$ cat src/rtl/mem_arbiter.sv
// Round-robin arbiter sharing one single-port 16x32 memory between requesters A and B.
// Serialises accesses, waits for read valid (bounded by TIMEOUT) and returns data to the owner.
`timescale 1ns/1ps

module mem_arb_rsp #(
  parameter int unsigned DW = 32
) (
  input  logic          clk_i,
  input  logic          rst_ni,
  input  logic          cap_i,
  input  logic [DW-1:0] data_i,
  output logic [DW-1:0] rdata_o
);
  logic [DW-1:0] rdata_q;

  always_ff @(posedge clk_i or negedge rst_ni) begin
    if (!rst_ni)    rdata_q <= '0;
    else if (cap_i) rdata_q <= data_i;
  end

  assign rdata_o = rdata_q;
endmodule

module mem_arbiter #(
  parameter int unsigned TIMEOUT = 8
) (
  input  logic        i_clk,
  input  logic        i_rst_n,
  input  logic        i_reqA,
  input  logic        i_reqB,
  input  logic        i_weA,
  input  logic        i_weB,
  input  logic [3:0]  i_addrA,
  input  logic [3:0]  i_addrB,
  input  logic [31:0] i_wdataA,
  input  logic [31:0] i_wdataB,
  output logic        o_gntA,
  output logic        o_gntB,
  output logic [31:0] o_rdataA,
  output logic [31:0] o_rdataB,
  output logic        o_rvalidA,
  output logic        o_rvalidB,
  output logic        o_err,
  output logic        o_busy,
  output logic        o_mem_EN,
  output logic        o_mem_we,
  output logic [3:0]  o_mem_address,
  output logic [31:0] o_mem_data_in,
  input  logic [31:0] i_mem_data_out,
  input  logic        i_mem_valid
);
  localparam int unsigned NP = 2;
  localparam int unsigned AW = 4;
  localparam int unsigned DW = 32;
  localparam int unsigned CW = $clog2(TIMEOUT + 1);

  typedef enum logic [1:0] {IDLE, ISSUE, WAIT, RESP} state_e;

  typedef struct packed {
    logic          we;
    logic [AW-1:0] addr;
    logic [DW-1:0] wdata;
  } acc_t;

  state_e               state_q, state_d;
  acc_t                 acc_q, acc_d;
  acc_t [NP-1:0]        acc_in;
  logic [NP-1:0]        req;
  logic                 own_q, own_d;     // 0 = A, 1 = B
  logic                 last_q, last_d;   // last granted, 1 = B
  logic                 win;
  logic [CW-1:0]        cnt_q, cnt_d;
  logic                 err_q, err_d;
  logic                 rd_done, rd_tmo;
  logic [DW-1:0]        rsp_data;
  logic [NP-1:0]        cap;
  logic [NP-1:0][DW-1:0] rdata;

  assign req       = {i_reqB, i_reqA};
  assign acc_in[0] = {i_weA, i_addrA, i_wdataA};
  assign acc_in[1] = {i_weB, i_addrB, i_wdataB};

  // On a tie the requester not granted last wins; a lone request always wins.
  always_comb begin
    win = 1'b0;
    if (req[0] && req[1]) win = ~last_q;
    else                  win = ~req[0];
  end

  assign rd_done  = (state_q == WAIT) && i_mem_valid;
  assign rd_tmo   = (state_q == WAIT) && !i_mem_valid && (cnt_q == CW'(TIMEOUT - 1));
  assign rsp_data = rd_done ? i_mem_data_out : '0;

  always_ff @(posedge i_clk or negedge i_rst_n) begin
    if (!i_rst_n) begin
      state_q <= IDLE;
      acc_q   <= '0;
      own_q   <= 1'b0;
      last_q  <= 1'b1;
      cnt_q   <= '0;
      err_q   <= 1'b0;
    end else begin
      state_q <= state_d;
      acc_q   <= acc_d;
      own_q   <= own_d;
      last_q  <= last_d;
      cnt_q   <= cnt_d;
      err_q   <= err_d;
    end
  end

  always_comb begin
    state_d = state_q;
    acc_d   = acc_q;
    own_d   = own_q;
    last_d  = last_q;
    cnt_d   = cnt_q;
    err_d   = 1'b0;
    case (state_q)
      IDLE: begin
        if (|req) begin
          acc_d   = acc_in[win];
          own_d   = win;
          last_d  = win;
          state_d = ISSUE;
        end
      end
      ISSUE: begin
        cnt_d   = '0;
        state_d = acc_q.we ? IDLE : WAIT;
      end
      WAIT: begin
        cnt_d = cnt_q + 1'b1;
        err_d = rd_tmo;
        if (rd_done || rd_tmo) state_d = RESP;
      end
      RESP:    state_d = IDLE;
      default: state_d = IDLE;
    endcase
  end

  always_comb begin
    o_gntA        = (state_q == ISSUE) && !own_q;
    o_gntB        = (state_q == ISSUE) &&  own_q;
    o_rvalidA     = (state_q == RESP)  && !own_q;
    o_rvalidB     = (state_q == RESP)  &&  own_q;
    o_err         = err_q;
    o_busy        = (state_q != IDLE);
    o_mem_EN      = (state_q == ISSUE);
    o_mem_we      = acc_q.we;
    o_mem_address = acc_q.addr;
    o_mem_data_in = acc_q.wdata;
  end

  // Per-requester read-data holding registers; timeout captures zero.
  for (genvar p = 0; p < NP; p++) begin : g_rsp
    assign cap[p] = (rd_done || rd_tmo) && (own_q == 1'(p));
    mem_arb_rsp #(.DW(DW)) u_rsp (
      .clk_i  (i_clk),
      .rst_ni (i_rst_n),
      .cap_i  (cap[p]),
      .data_i (rsp_data),
      .rdata_o(rdata[p])
    );
  end

  assign o_rdataA = rdata[0];
  assign o_rdataB = rdata[1];
endmodule
$ cat config.mk
export PLATFORM = ihp-sg13g2
export DESIGN_NAME = mem_arbiter
export DESIGN_NICKNAME = d
export VERILOG_FILES = /design/src/rtl/mem_arbiter.sv
export SDC_FILE = /design/constraint.sdc
export NUM_CORES = 1
export LEC_CHECK = 0
export BUFFER_PORTS_ARGS = -buffer_cell sg13g2_buf_2
export CAP_MARGIN = 20
export CORE_UTILIZATION = 53
export CTS_BUF_LIST = sg13g2_buf_4 sg13g2_buf_8
export DETAILED_ROUTE_END_ITERATION = 7
export PLACE_DENSITY = 0.87
export SLEW_MARGIN = 10
export SYNTH_ARGS = -nofsm -noshare
export SYNTH_HDL_FRONTEND = slang
export SYNTH_SLANG_ARGS = --single-unit
$ cat constraint.sdc
create_clock -name i_clk -period 1.08 [get_ports i_clk]
set_input_delay 0.324 -clock i_clk [delete_from_list [all_inputs] [get_ports i_clk]]
set_output_delay 0.324 -clock i_clk [all_outputs]
set_load 0.03 [all_outputs]
==> results.md, run 1 <==
Floorplan:
- The total area inside the core boundary comes to 0.0202 mm2.
- The inserted tap cell count is 0.
- From bottom edge to top edge, the die measures 180 um.
- The floorplan step set the die width to 180 um.
- The die footprint is 0.0323 mm2.
- The initial cell density of the core is 0.550.
- The number of primary I/O pins is 219.
- The floorplan has 37 rows.

Power:
- The switching part of the total is 0.329.
- The worst-case vdd ir drop is 0.0237 V.
- The internal cell power is 13.5 mW.
- The total power draw is 20.1 mW.
- The reported leakage power is 456 nW.
- In this run the power density over the cells is 1290 mW/mm2.
- The switching component of the power is 6.60 mW.
- The sequential fraction of design power is 0.404.
- Of the total power, the clock network draws 0.106.
- Of the total power, combinational logic draws 0.490.

Timing:
- Counting I/O delays and the setup requirement, the final critical path takes 1190 ps.
- The max-fanout violation count is 1.
- The count of final hold-check violations was 0.
- Across the routed clock network, the largest skew measured is 8.07 ps.
- Across all hold checks on the routed design, the worst slack comes to 284 ps.
- Setup violations remaining at the end of the flow were counted as 90.
- For the pin with the worst max-slew slack, the measured transition is 223 ps.
- Setup repair after global routing could not meet its margin everywhere.
- Headroom to the max-slew limit came out at 0.911.
- Setup slack on the critical path of the routed design comes to -108 ps.
- The count of final max-slew check failures was 0.
- The final worst-path cycle share is 1.10.
- Derived from the worst setup path, the maximum achievable clock frequency is 0.842 GHz.

Global route:
- The first global-routing pass estimated 42000 um of wire.
- The overall routing resource usage is 0.112.
- The pin count of the biggest net entering global routing is 17.
- The initial antenna violation count is 0.
- The via count of the first global-routing pass is 6372.
- The overflow left after global routing is 0.

Yosys:
- The number of warnings printed during yosys synthesis is 1.
- The number of standard cells after synthesis is 699.
- In the post-synthesis netlist, the biggest area contributors are sg13g2_dfrbpq_1 (48%), sg13g2_o21ai_1 (8.9%), sg13g2_a21o_1 (7.3%).
- The count of state elements after synthesis is 110.
- Synthesis produced a netlist with a net count of 810.
- The cell taking the most area after synthesis is sg13g2_dfrbpq_1.
- For this run, the register share of the synthesized area comes to 0.485.
- In this run, distinct cell masters in the synthesized netlist total 25.
- For this run, the leading register cell type out of synthesis is sg13g2_dfrbpq_1.
- The most frequently used cell type in the post-synthesis netlist is sg13g2_dfrbpq_1.
- A synthesized cell averages 15.9 um2.
- Of the post-synthesis cell area, the dominant cell type holds 0.485.
- The netlist area before placement is 0.0111 mm2.
- The commonest cells after synthesis are sg13g2_dfrbpq_1 (110), sg13g2_o21ai_1 (109), sg13g2_nand4_1 (74), sg13g2_nand2_1 (68), sg13g2_nand2b_1 (68).

Setup path:
- Data on the critical path is required at its endpoint by 1190 ps.
- Along the worst path, the maximum fanout reaches 8.
- The family of cells with the greatest summed delay on the critical path is buffers and inverters.
- The most numerous cell type found on the critical path is sg13g2_buf_8.
- In this run the number of cells on the critical path is 10.
- The longest individual stage delay on the worst path is 210 ps.
- The end point of the critical path is o_mem_data_in[24]$_DFFE_PN0P_.
- For flop-to-flop paths, the worst setup slack is -110 ps.
- The critical path's slowest cell is sg13g2_dfrbpq_2.
- The depth of the worst register-to-register path is 10.
- The start of the worst register-to-register path is state_q[1]$_DFFE_PN0P_.
- The data arrival time at the worst-slack endpoint is 1300 ps.
- By startpoint and endpoint, the worst setup path is classified as reg -> reg.
- Walking the worst path, the cells encountered are buf_1 -> nor2_2 -> buf_8 -> buf_8 -> buf_16 -> buf_16 -> buf_8 -> buf_2 -> nand4_1 -> nand3_1.
- The critical path buffer and inverter count is 7.
- STA classifies the critical path startpoint as a flip-flop.
- In this run the critical register-to-register path is captured at o_mem_data_in[24]$_DFFE_PN0P_.
- The sort of element at the end of the critical path is a flip-flop.
- The launch point of the critical path is state_q[1]$_DFFE_PN0P_.

Placement:
- The number of instances in the placed design is 1000.
- At the end of routability-driven placement, the weighted congestion stood at 0.606.
- After detailed placement, the total cell area comes to 0.0140 mm2.
- Summed over all nets, the half-perimeter wirelength after detailed placement is 21900 um.
- The count of buffers inserted at the top-level ports is 218.

Routing:
- The number of vias per cell is 6.30.
- The first-pass iteration count of the detailed router is 4.
- Dividing the detail-routed wire length by the instance count gives 28.4 um.
- The wire length reported by the detailed router is 29500 um.
- The first routing iteration left 442 violations.
- The routed layout has 6541 vias.
- For this run, design rule violations remaining after detail routing come to 0.
- The detail route stage leaves a number of antenna-violating nets equal to 0.

Clock network:
- CTS saw 110 sinks.
- The later pin in the worst-skew pair is clocked with a latency of 230 ps.
- For this design, the CTS-stage hold fixing added 0 buffers.
- After clock tree synthesis, the clock-pin slew on the worst setup and hold paths is 30 ps.
- The CTS tree is built.
- The number of H-tree branching levels is 4.
- The buffer levels on the longest clock path is 2.
- The buffer cell driving the clock tree root is sg13g2_buf_8.
- In this run, CTS created clock tree buffers numbering 17.

Layout:
- The post-route cell area is 0.0155 mm2.
- The area growth from synthesis to layout is 39.6%.
- After the last flow step, the layout net total stands at 1149.
- Of the cells placed in the final design, the portion with a size suffix greater than 1 is 0.347.
- Counting the fill cells in the layout gives 787.
- The finished layout holds 1038 standard cells, fillers aside.
- The number of antenna repair diodes is 0.

Flow run:
- Across the run, the number of max-cap violations was 0.

Worst hold path:
- The type of the tightest min-delay check is in -> reg.

Run status:
- The flow ran to the end, but the final reports show violations.
- The final reports fail on fanout limit, setup timing.
## per-stage QoR
step / util / TNS (ps) / setup WS, ps
after floorplan: - / 0 / 26.3
after global placement: 0.692 / -285 / -15.1
after detailed placement: 0.693 / -1550 / -105
after CTS: 0.733 / -1710 / -93.6
after global routing: 0.768 / -8690 / -143
final: 0.768 / -3680 / -108
## final cells by class
class	count	area (um2)	area share
inverter	5	72.6	0.00468
clock buffer	17	401	0.0258
sequential	110	5390	0.348
clock inverter	2	10.9	0.000702
multi-input combinational	509	4900	0.316
timing repair buffer	395	4740	0.305
## worst reg2reg max path: stages, from the launching register on
cell             delay, ps
sg13g2_dfrbpq_2        210
sg13g2_buf_1            90
sg13g2_nor2_2           80
sg13g2_buf_8           100
sg13g2_buf_8            80
sg13g2_buf_16           60
sg13g2_buf_16           80
sg13g2_buf_8            80
sg13g2_buf_2            80
sg13g2_nand4_1         150
sg13g2_nand3_1          70
## logic make-up after synthesis
group                  Yosys count  share of synthesized area
DFF                            110                      0.485
AOI/OAI and AO/OA              175                      0.164
buffers and inverters           80                     0.0759
and+or+nand+nor                333                      0.274
muxes                            1                    0.00163
## power groups by stage
stage / Combinational, mW / Sequential (mW) / Clock (mW)
finish: 9.82 / 8.11 / 2.13
global route: 10.4 / 8.23 / 2.30
CTS: 8.45 / 8.08 / 2.16
detailed placement: 7.87 / 8.10 / 0
global placement: 7.63 / 8.07 / 0
floorplan: 3.92 / 9.15 / 0
## layout by cell type (no fill, tap or decap)
master           netlist  final
sg13g2_a21o_1         64     64
sg13g2_a21oi_1         2      2
sg13g2_and2_1         67     67
sg13g2_and3_1          1      1
sg13g2_buf_1          24     63
sg13g2_buf_16          1     16
sg13g2_buf_2          34    253
sg13g2_buf_4          10     25
sg13g2_buf_8           6     55
sg13g2_dfrbpq_1      110    107
sg13g2_dfrbpq_2        0      3
sg13g2_inv_1           4      3
sg13g2_inv_16          0      1
sg13g2_inv_2           1      2
sg13g2_inv_8           0      1
sg13g2_mux2_1          1      1
sg13g2_nand2_1        68     68
sg13g2_nand2b_1       68     67
sg13g2_nand2b_2        0      1
sg13g2_nand3_1        45     45
sg13g2_nand3b_1        1      1
sg13g2_nand4_1        74     74
sg13g2_nor2_1          4      3
sg13g2_nor2_2          1      2
sg13g2_nor2b_1         1      1
sg13g2_nor3_2          0      1
sg13g2_o21ai_1       109    109
sg13g2_or3_1           1      1
sg13g2_or4_1           1      1
## timing repair
item / in CTS / in global routing
resized for setup: 47 / 53
setup endpoints to repair: 15 / 99
setup buffers: 11 / 10
pin swaps: 23 / 74
## per-layer routing
metal   wire, um  track usage  part of all wire  vias up
Metal1         -            -                 -     3203
Metal4      1670      0.00182             0.057        2
Metal5         9            0           0.00031        -
Metal2     14600        0.273              0.49     3037
Metal3     13200        0.182              0.45      299
## worst min path at each step
stage | from | endpoint | slack (ps) | cells after the start
2_1_floorplan | last_q$_DFFE_PN1P_ | last_q$_DFFE_PN1P_ | 280 | 2
3_3_place_gp | last_q$_DFFE_PN1P_ | last_q$_DFFE_PN1P_ | 300 | 2
3_5_place_dp | last_q$_DFFE_PN1P_ | last_q$_DFFE_PN1P_ | 310 | 2
4_1_cts | i_addrA[0] | o_mem_address[0]$_DFFE_PN0P_ | 270 | 3
5_1_grt | i_wdataA[28] | o_mem_data_in[28]$_DFFE_PN0P_ | 240 | 3
6_report | i_addrA[0] | o_mem_address[0]$_DFFE_PN0P_ | 280 | 3
## state kept, by name, indices dropped and copies added, names as in the netlist
name and cells:
g_rsp.u_rsp.rdata_o 64, o_mem_data_in 32, cnt_q 4, o_mem_address 4
state_q 2, last_q 1, o_err 1, o_mem_we 1
own_q 1
Note: power is estimated with default switching activity, not from simulation.
==> run 2: changes to the inputs <==
--- a/config.mk
+++ b/config.mk
@@ -7,11 +7,12 @@
 export LEC_CHECK = 0
 export BUFFER_PORTS_ARGS = -buffer_cell sg13g2_buf_2
 export CAP_MARGIN = 20
-export CORE_UTILIZATION = 53
+export CORE_UTILIZATION = 51
 export CTS_BUF_LIST = sg13g2_buf_4 sg13g2_buf_8
 export DETAILED_ROUTE_END_ITERATION = 7
 export PLACE_DENSITY = 0.87
 export SLEW_MARGIN = 10
 export SYNTH_ARGS = -nofsm -noshare
 export SYNTH_HDL_FRONTEND = slang
+export SYNTH_HIERARCHICAL = 1
 export SYNTH_SLANG_ARGS = --single-unit
==> run 2 against run 1 <==
Net effect:
- clock skew about the same
- largest power group is now sequential cells
- flip-flop and latch count unchanged
- utilization decreased by 3.0 points
- largest cell class unchanged
- wire length decreased by 16%
- count of clock-buffer cells in the layout unchanged
- global-route usage decreased by 0.46 points
- sequential power increased by 4.6%
- the run still ends with fanout limit, setup timing unresolved
- cell area decreased by 14%
- worst hold slack got worse by 96 ps
- fmax decreased by 2.4%
- first-iteration DRC count decreased by 16%
- critical endpoint is now o_gntB
- sequential share of layout area increased by 5.6 points
==> results.md, run 2 <==
Worst hold path:
- The destination of the worst hold path is o_mem_data_in[27]$_DFFE_PN0P_.
- The type of the tightest min-delay check is in -> reg.
- Counting instances, the worst hold path has a depth of 3.
- The launch point of the worst hold path is i_wdataB[27].

Layout:
- In the final layout, the share of cells above drive strength 1 is 0.428.
- The count of cells in the finished layout, fillers not included, comes to 782.
- The number of filler cells placed in the layout is 725.
- In the layout the commonest cells are sg13g2_buf_2 (247), sg13g2_dfrbpq_1 (108), sg13g2_nand4_1 (75).
- The most common cell after layout, fill and taps aside is sg13g2_buf_2.
- The area added between synthesis and finish is 39.0%.
- Once layout is complete, the utilization of the core stands at 0.738.
- The number of flip-flops in the largest register is 64.
- The area of all sequential standard cells is 0.00539 mm2.
- At the end of the flow, the number of nets in the layout was 893.
- The number of antenna repair diodes is 0.
- The post-route cell area is 0.0133 mm2.
- The multi-input combinational cells in the finished layout cover a total of 0.00338 mm2.

Setup path:
- The critical path buffer and inverter count is 3.
- The signal on the critical path passes through buf_8 -> inv_4 -> nand2_2 -> nor2_2 -> buf_8.
- The critical path crosses 5 cells after its start point.
- The slowest stage of the critical path is the sg13g2_dfrbpq_2 cell.
- The kind of cell with the highest combined delay along the critical path is buffers and inverters.
- The slack of the worst reg-to-reg path is -140 ps.
- The startpoint identified for the worst register-to-register timing path is state_q[1]$_DFFE_PN0P_.
- The longest individual stage delay on the worst path is 190 ps.
- The worst setup path is launched from a flip-flop.
- The number of cells on the worst reg-to-reg path is 8.
- STA puts the critical path data arrival time at 890 ps.
- In this run the worst path has a maximum fanout of 4.
- In this run the critical register-to-register path is captured at g_rsp[1].u_rsp/rdata_o[14]$_DFFE_PN0P_.
- The required time at the endpoint of the critical path is 760 ps.
- The classification of the worst setup path is reg -> out.
- The sort of element at the end of the critical path is a primary output.
- Counting stages on the worst path, the most repeated cell is sg13g2_buf_8.

Placement:
- The number of instances in the placed design is 740.
- The placed wire-length estimate is 19300 um.
- At the end of routability-driven placement, the weighted congestion stood at 0.579.
- The count of buffers inserted at the top-level ports is 218.
- The post-placement cell area is 0.0122 mm2.

Global route:
- The first global-routing pass estimated 36000 um of wire.
- Across every metal layer, demand over resource in global routing totals 0.108.
- The Metal3 layer usage reported by global route is 0.146.
- The global routing Metal2 resource utilization is 0.290.
- The global routing stage identified its most utilized layer as Metal2.
- The via count of the first global-routing pass is 5099.
- The overflow left after global routing is 0.
- The initial antenna violation count is 0.
- Entering global routing, the biggest net connects 17 pins.
- For this run, global-route usage on Metal4 was measured as 0.0104.

Timing:
- Subtracting the final worst setup slack from the clock period gives 1220 ps.
- The final-report setup violation count is 75.
- The max-fanout violation count is 1.
- Setup repair after global routing could not meet its margin everywhere.
- The worst slew margin relative to its limit is 0.910.
- The worst hold slack after final layout is 188 ps.
- The pin slew with the least headroom to its limit is 226 ps.
- The least setup slack across all paths after layout is -137 ps.
- The highest attainable clock frequency is 0.822 GHz.
- Dividing the final minimum period by the clock period gives 1.13.
- The count of final max-slew check failures is 0.
- The count of final hold-check violations is 0.
- Clock skew on the completed layout was measured at 7.67 ps.

Routing:
- Dividing the detail-routed via count by the number of cells gives 6.38.
- The pre-antenna-repair detailed-routing pass consisted of 4 iterations.
- In the routed design, unresolved DRC markers number 0.
- In this run, the number of DRC markers left after iteration 0 of detailed routing was 373.
- The total number of vias is 4993.
- The antenna violation net count after detailed routing is 0.
- The wire length reported by the detailed router is 24600 um.
- The routed length per placed instance is 31.5 um.

Yosys:
- The netlist area before placement is 0.00960 mm2.
- Synthesis produced 453 cells.
- During synthesis, Yosys emitted a total of 5 warnings.
- The count of state elements after synthesis is 110.
- The number of different library cells used by synthesis comes to 23.
- The commonest cells after synthesis are sg13g2_dfrbpq_1 (110), sg13g2_nand4_1 (75), sg13g2_mux2_1 (60), sg13g2_nand3_1 (43), sg13g2_o21ai_1 (43).
- When the netlist entered floorplanning its net count stood at 564.
- The most common cell in the synthesized netlist is sg13g2_dfrbpq_1.
- Of the synthesized area, sequential elements account for 0.561.
- By area the synthesized netlist is led by sg13g2_dfrbpq_1 (56%), sg13g2_mux2_1 (11%), sg13g2_nand4_1 (8.5%).
- The most used flip-flop cell after synthesis is sg13g2_dfrbpq_1.
- The fraction of synthesized cell area taken by the top area cell type is 0.561.
- The synthesized design spends more area on one cell type than any other, namely sg13g2_dfrbpq_1.
- Dividing the synthesized area by the synthesized cell count gives 21.2 um2.

Floorplan:
- The die footprint is 0.0297 mm2.
- The initial utilization of the core area, before any placement, comes to 0.531.
- In this run the vertical extent of the chip is 172 um.
- The area of the core is 0.0181 mm2.
- For this design the top-level I/O count stands at 219.
- The die extent in x is 172 um.
- The inserted tap cell count is 0.
- After floorplanning, the core was divided into 35 placement rows.

Power:
- The power per cell area is 1370 mW/mm2.
- In this run the static leakage power is 431 nW.
- The worst-case IR drop observed on VDD is 0.0120 V.

Clock network:
- The buffer cell driving the clock tree root is sg13g2_buf_4.
- The clock reaches the later pin of the worst-skew pair after 340 ps.
- The hold-fix buffer count after cts is 0.
- For this design, the sink count on the clock tree is 110.
- No sink is reached through more buffers than the 2 on the longest clock path.
- Clock-pin slew was measured on the worst setup and hold paths at 40 ps.
- Clock tree synthesis inserted a total of 17 buffers.
- CTS built an H-tree with a depth of 4.
- The CTS tree is built.

Run status:
- The flow ran to the end, but the final reports show violations.
- The checks that failed: fanout limit, setup timing.

Flow run:
- The tool flagged a number of max-cap violations equal to 0.
run 2: changes by cell type in the layout (fill, tap and decap cells not counted), moves of 21 or more:
cell             change
sg13g2_nand2_1      -63
sg13g2_a21o_1       -64
sg13g2_o21ai_1      -66
sg13g2_mux2_1       +59
sg13g2_and2_1       -33
sg13g2_buf_4        -21
sg13g2_nand2b_1     -65
run 2: through the flow:
step / setup TNS, ps / worst slack (ps) / total power, mW
2_1_floorplan: -6530 / -105 / 12.5
3_3_place_gp: -1790 / -63.0 / 14.8
3_5_place_dp: -3070 / -96.0 / 15.0
4_1_cts: -8130 / -167 / 17.6
5_1_grt: -13390 / -208 / 19.1
6_report: -7520 / -137 / 18.3
run 2: routing by layer:
| layer | vias up | share of wire | routed length (um) |
|---|---|---|---|
| Metal1 | 2412 | - | - |
| Metal2 | 2359 | 0.56 | 13800 |
| Metal3 | 220 | 0.38 | 9260 |
| Metal4 | 2 | 0.061 | 1510 |
| Metal5 | - | 0.00037 | 9 |
run 2: cell type report:
cell class                      count  area share
Inverter                            7     0.00353
Clock inverter                      2    0.000816
Multi-Input combinational cell    290       0.253
Clock buffer                       17      0.0294
Sequential cell                   110       0.404
Timing Repair Buffer              356       0.309
run 2: repair_timing:
item	in CTS	in global routing
setup buffers	14	15
pin swaps	41	47
endpoints found under the setup margin	70	101
endpoints found under the hold margin	0	0
resized for setup	37	36
run 2: kinds of logic (layout without fill, tap and decap cells):
group           after synthesis  count (layout)  share of synthesized area
flops                       110             110                      0.561
simple gates                177             177                      0.180
compound gates               48              48                     0.0454
mux                          64              64                      0.122
buf+inv                      53             382                     0.0905
xor+xnor                      1               1                    0.00151
run 2: worst max-delay path by stage:
stage | endpoint | slack [ps] | from
floorplan | g_rsp[0].u_rsp/rdata_o[0]$_DFFE_PN0P_ | -110 | state_q[1]$_DFFE_PN0P_
global placement | g_rsp[1].u_rsp/rdata_o[11]$_DFFE_PN0P_ | -60 | state_q[1]$_DFFE_PN0P_
detailed placement | g_rsp[1].u_rsp/rdata_o[14]$_DFFE_PN0P_ | -100 | state_q[1]$_DFFE_PN0P_
CTS | o_busy | -170 | state_q[1]$_DFFE_PN0P_
global route | g_rsp[0].u_rsp/rdata_o[2]$_DFFE_PN0P_ | -210 | state_q[1]$_DFFE_PN0P_
finish | o_gntB | -140 | state_q[1]$_DFFE_PN0P_
run 2: worst register-to-register path, stage by stage, from the launching register on:
cell	delay, ps
sg13g2_dfrbpq_2	200
sg13g2_buf_1	80
sg13g2_nor2b_2	110
sg13g2_nand4_1	110
sg13g2_buf_2	120
sg13g2_a21oi_2	110
sg13g2_buf_8	130
sg13g2_buf_16	90
sg13g2_mux2_1	160
run 2: where the power goes:
group	internal, mW	switching, mW
clock network	1.12	0.935
registers	7.84	0.638
logic	3.77	3.97
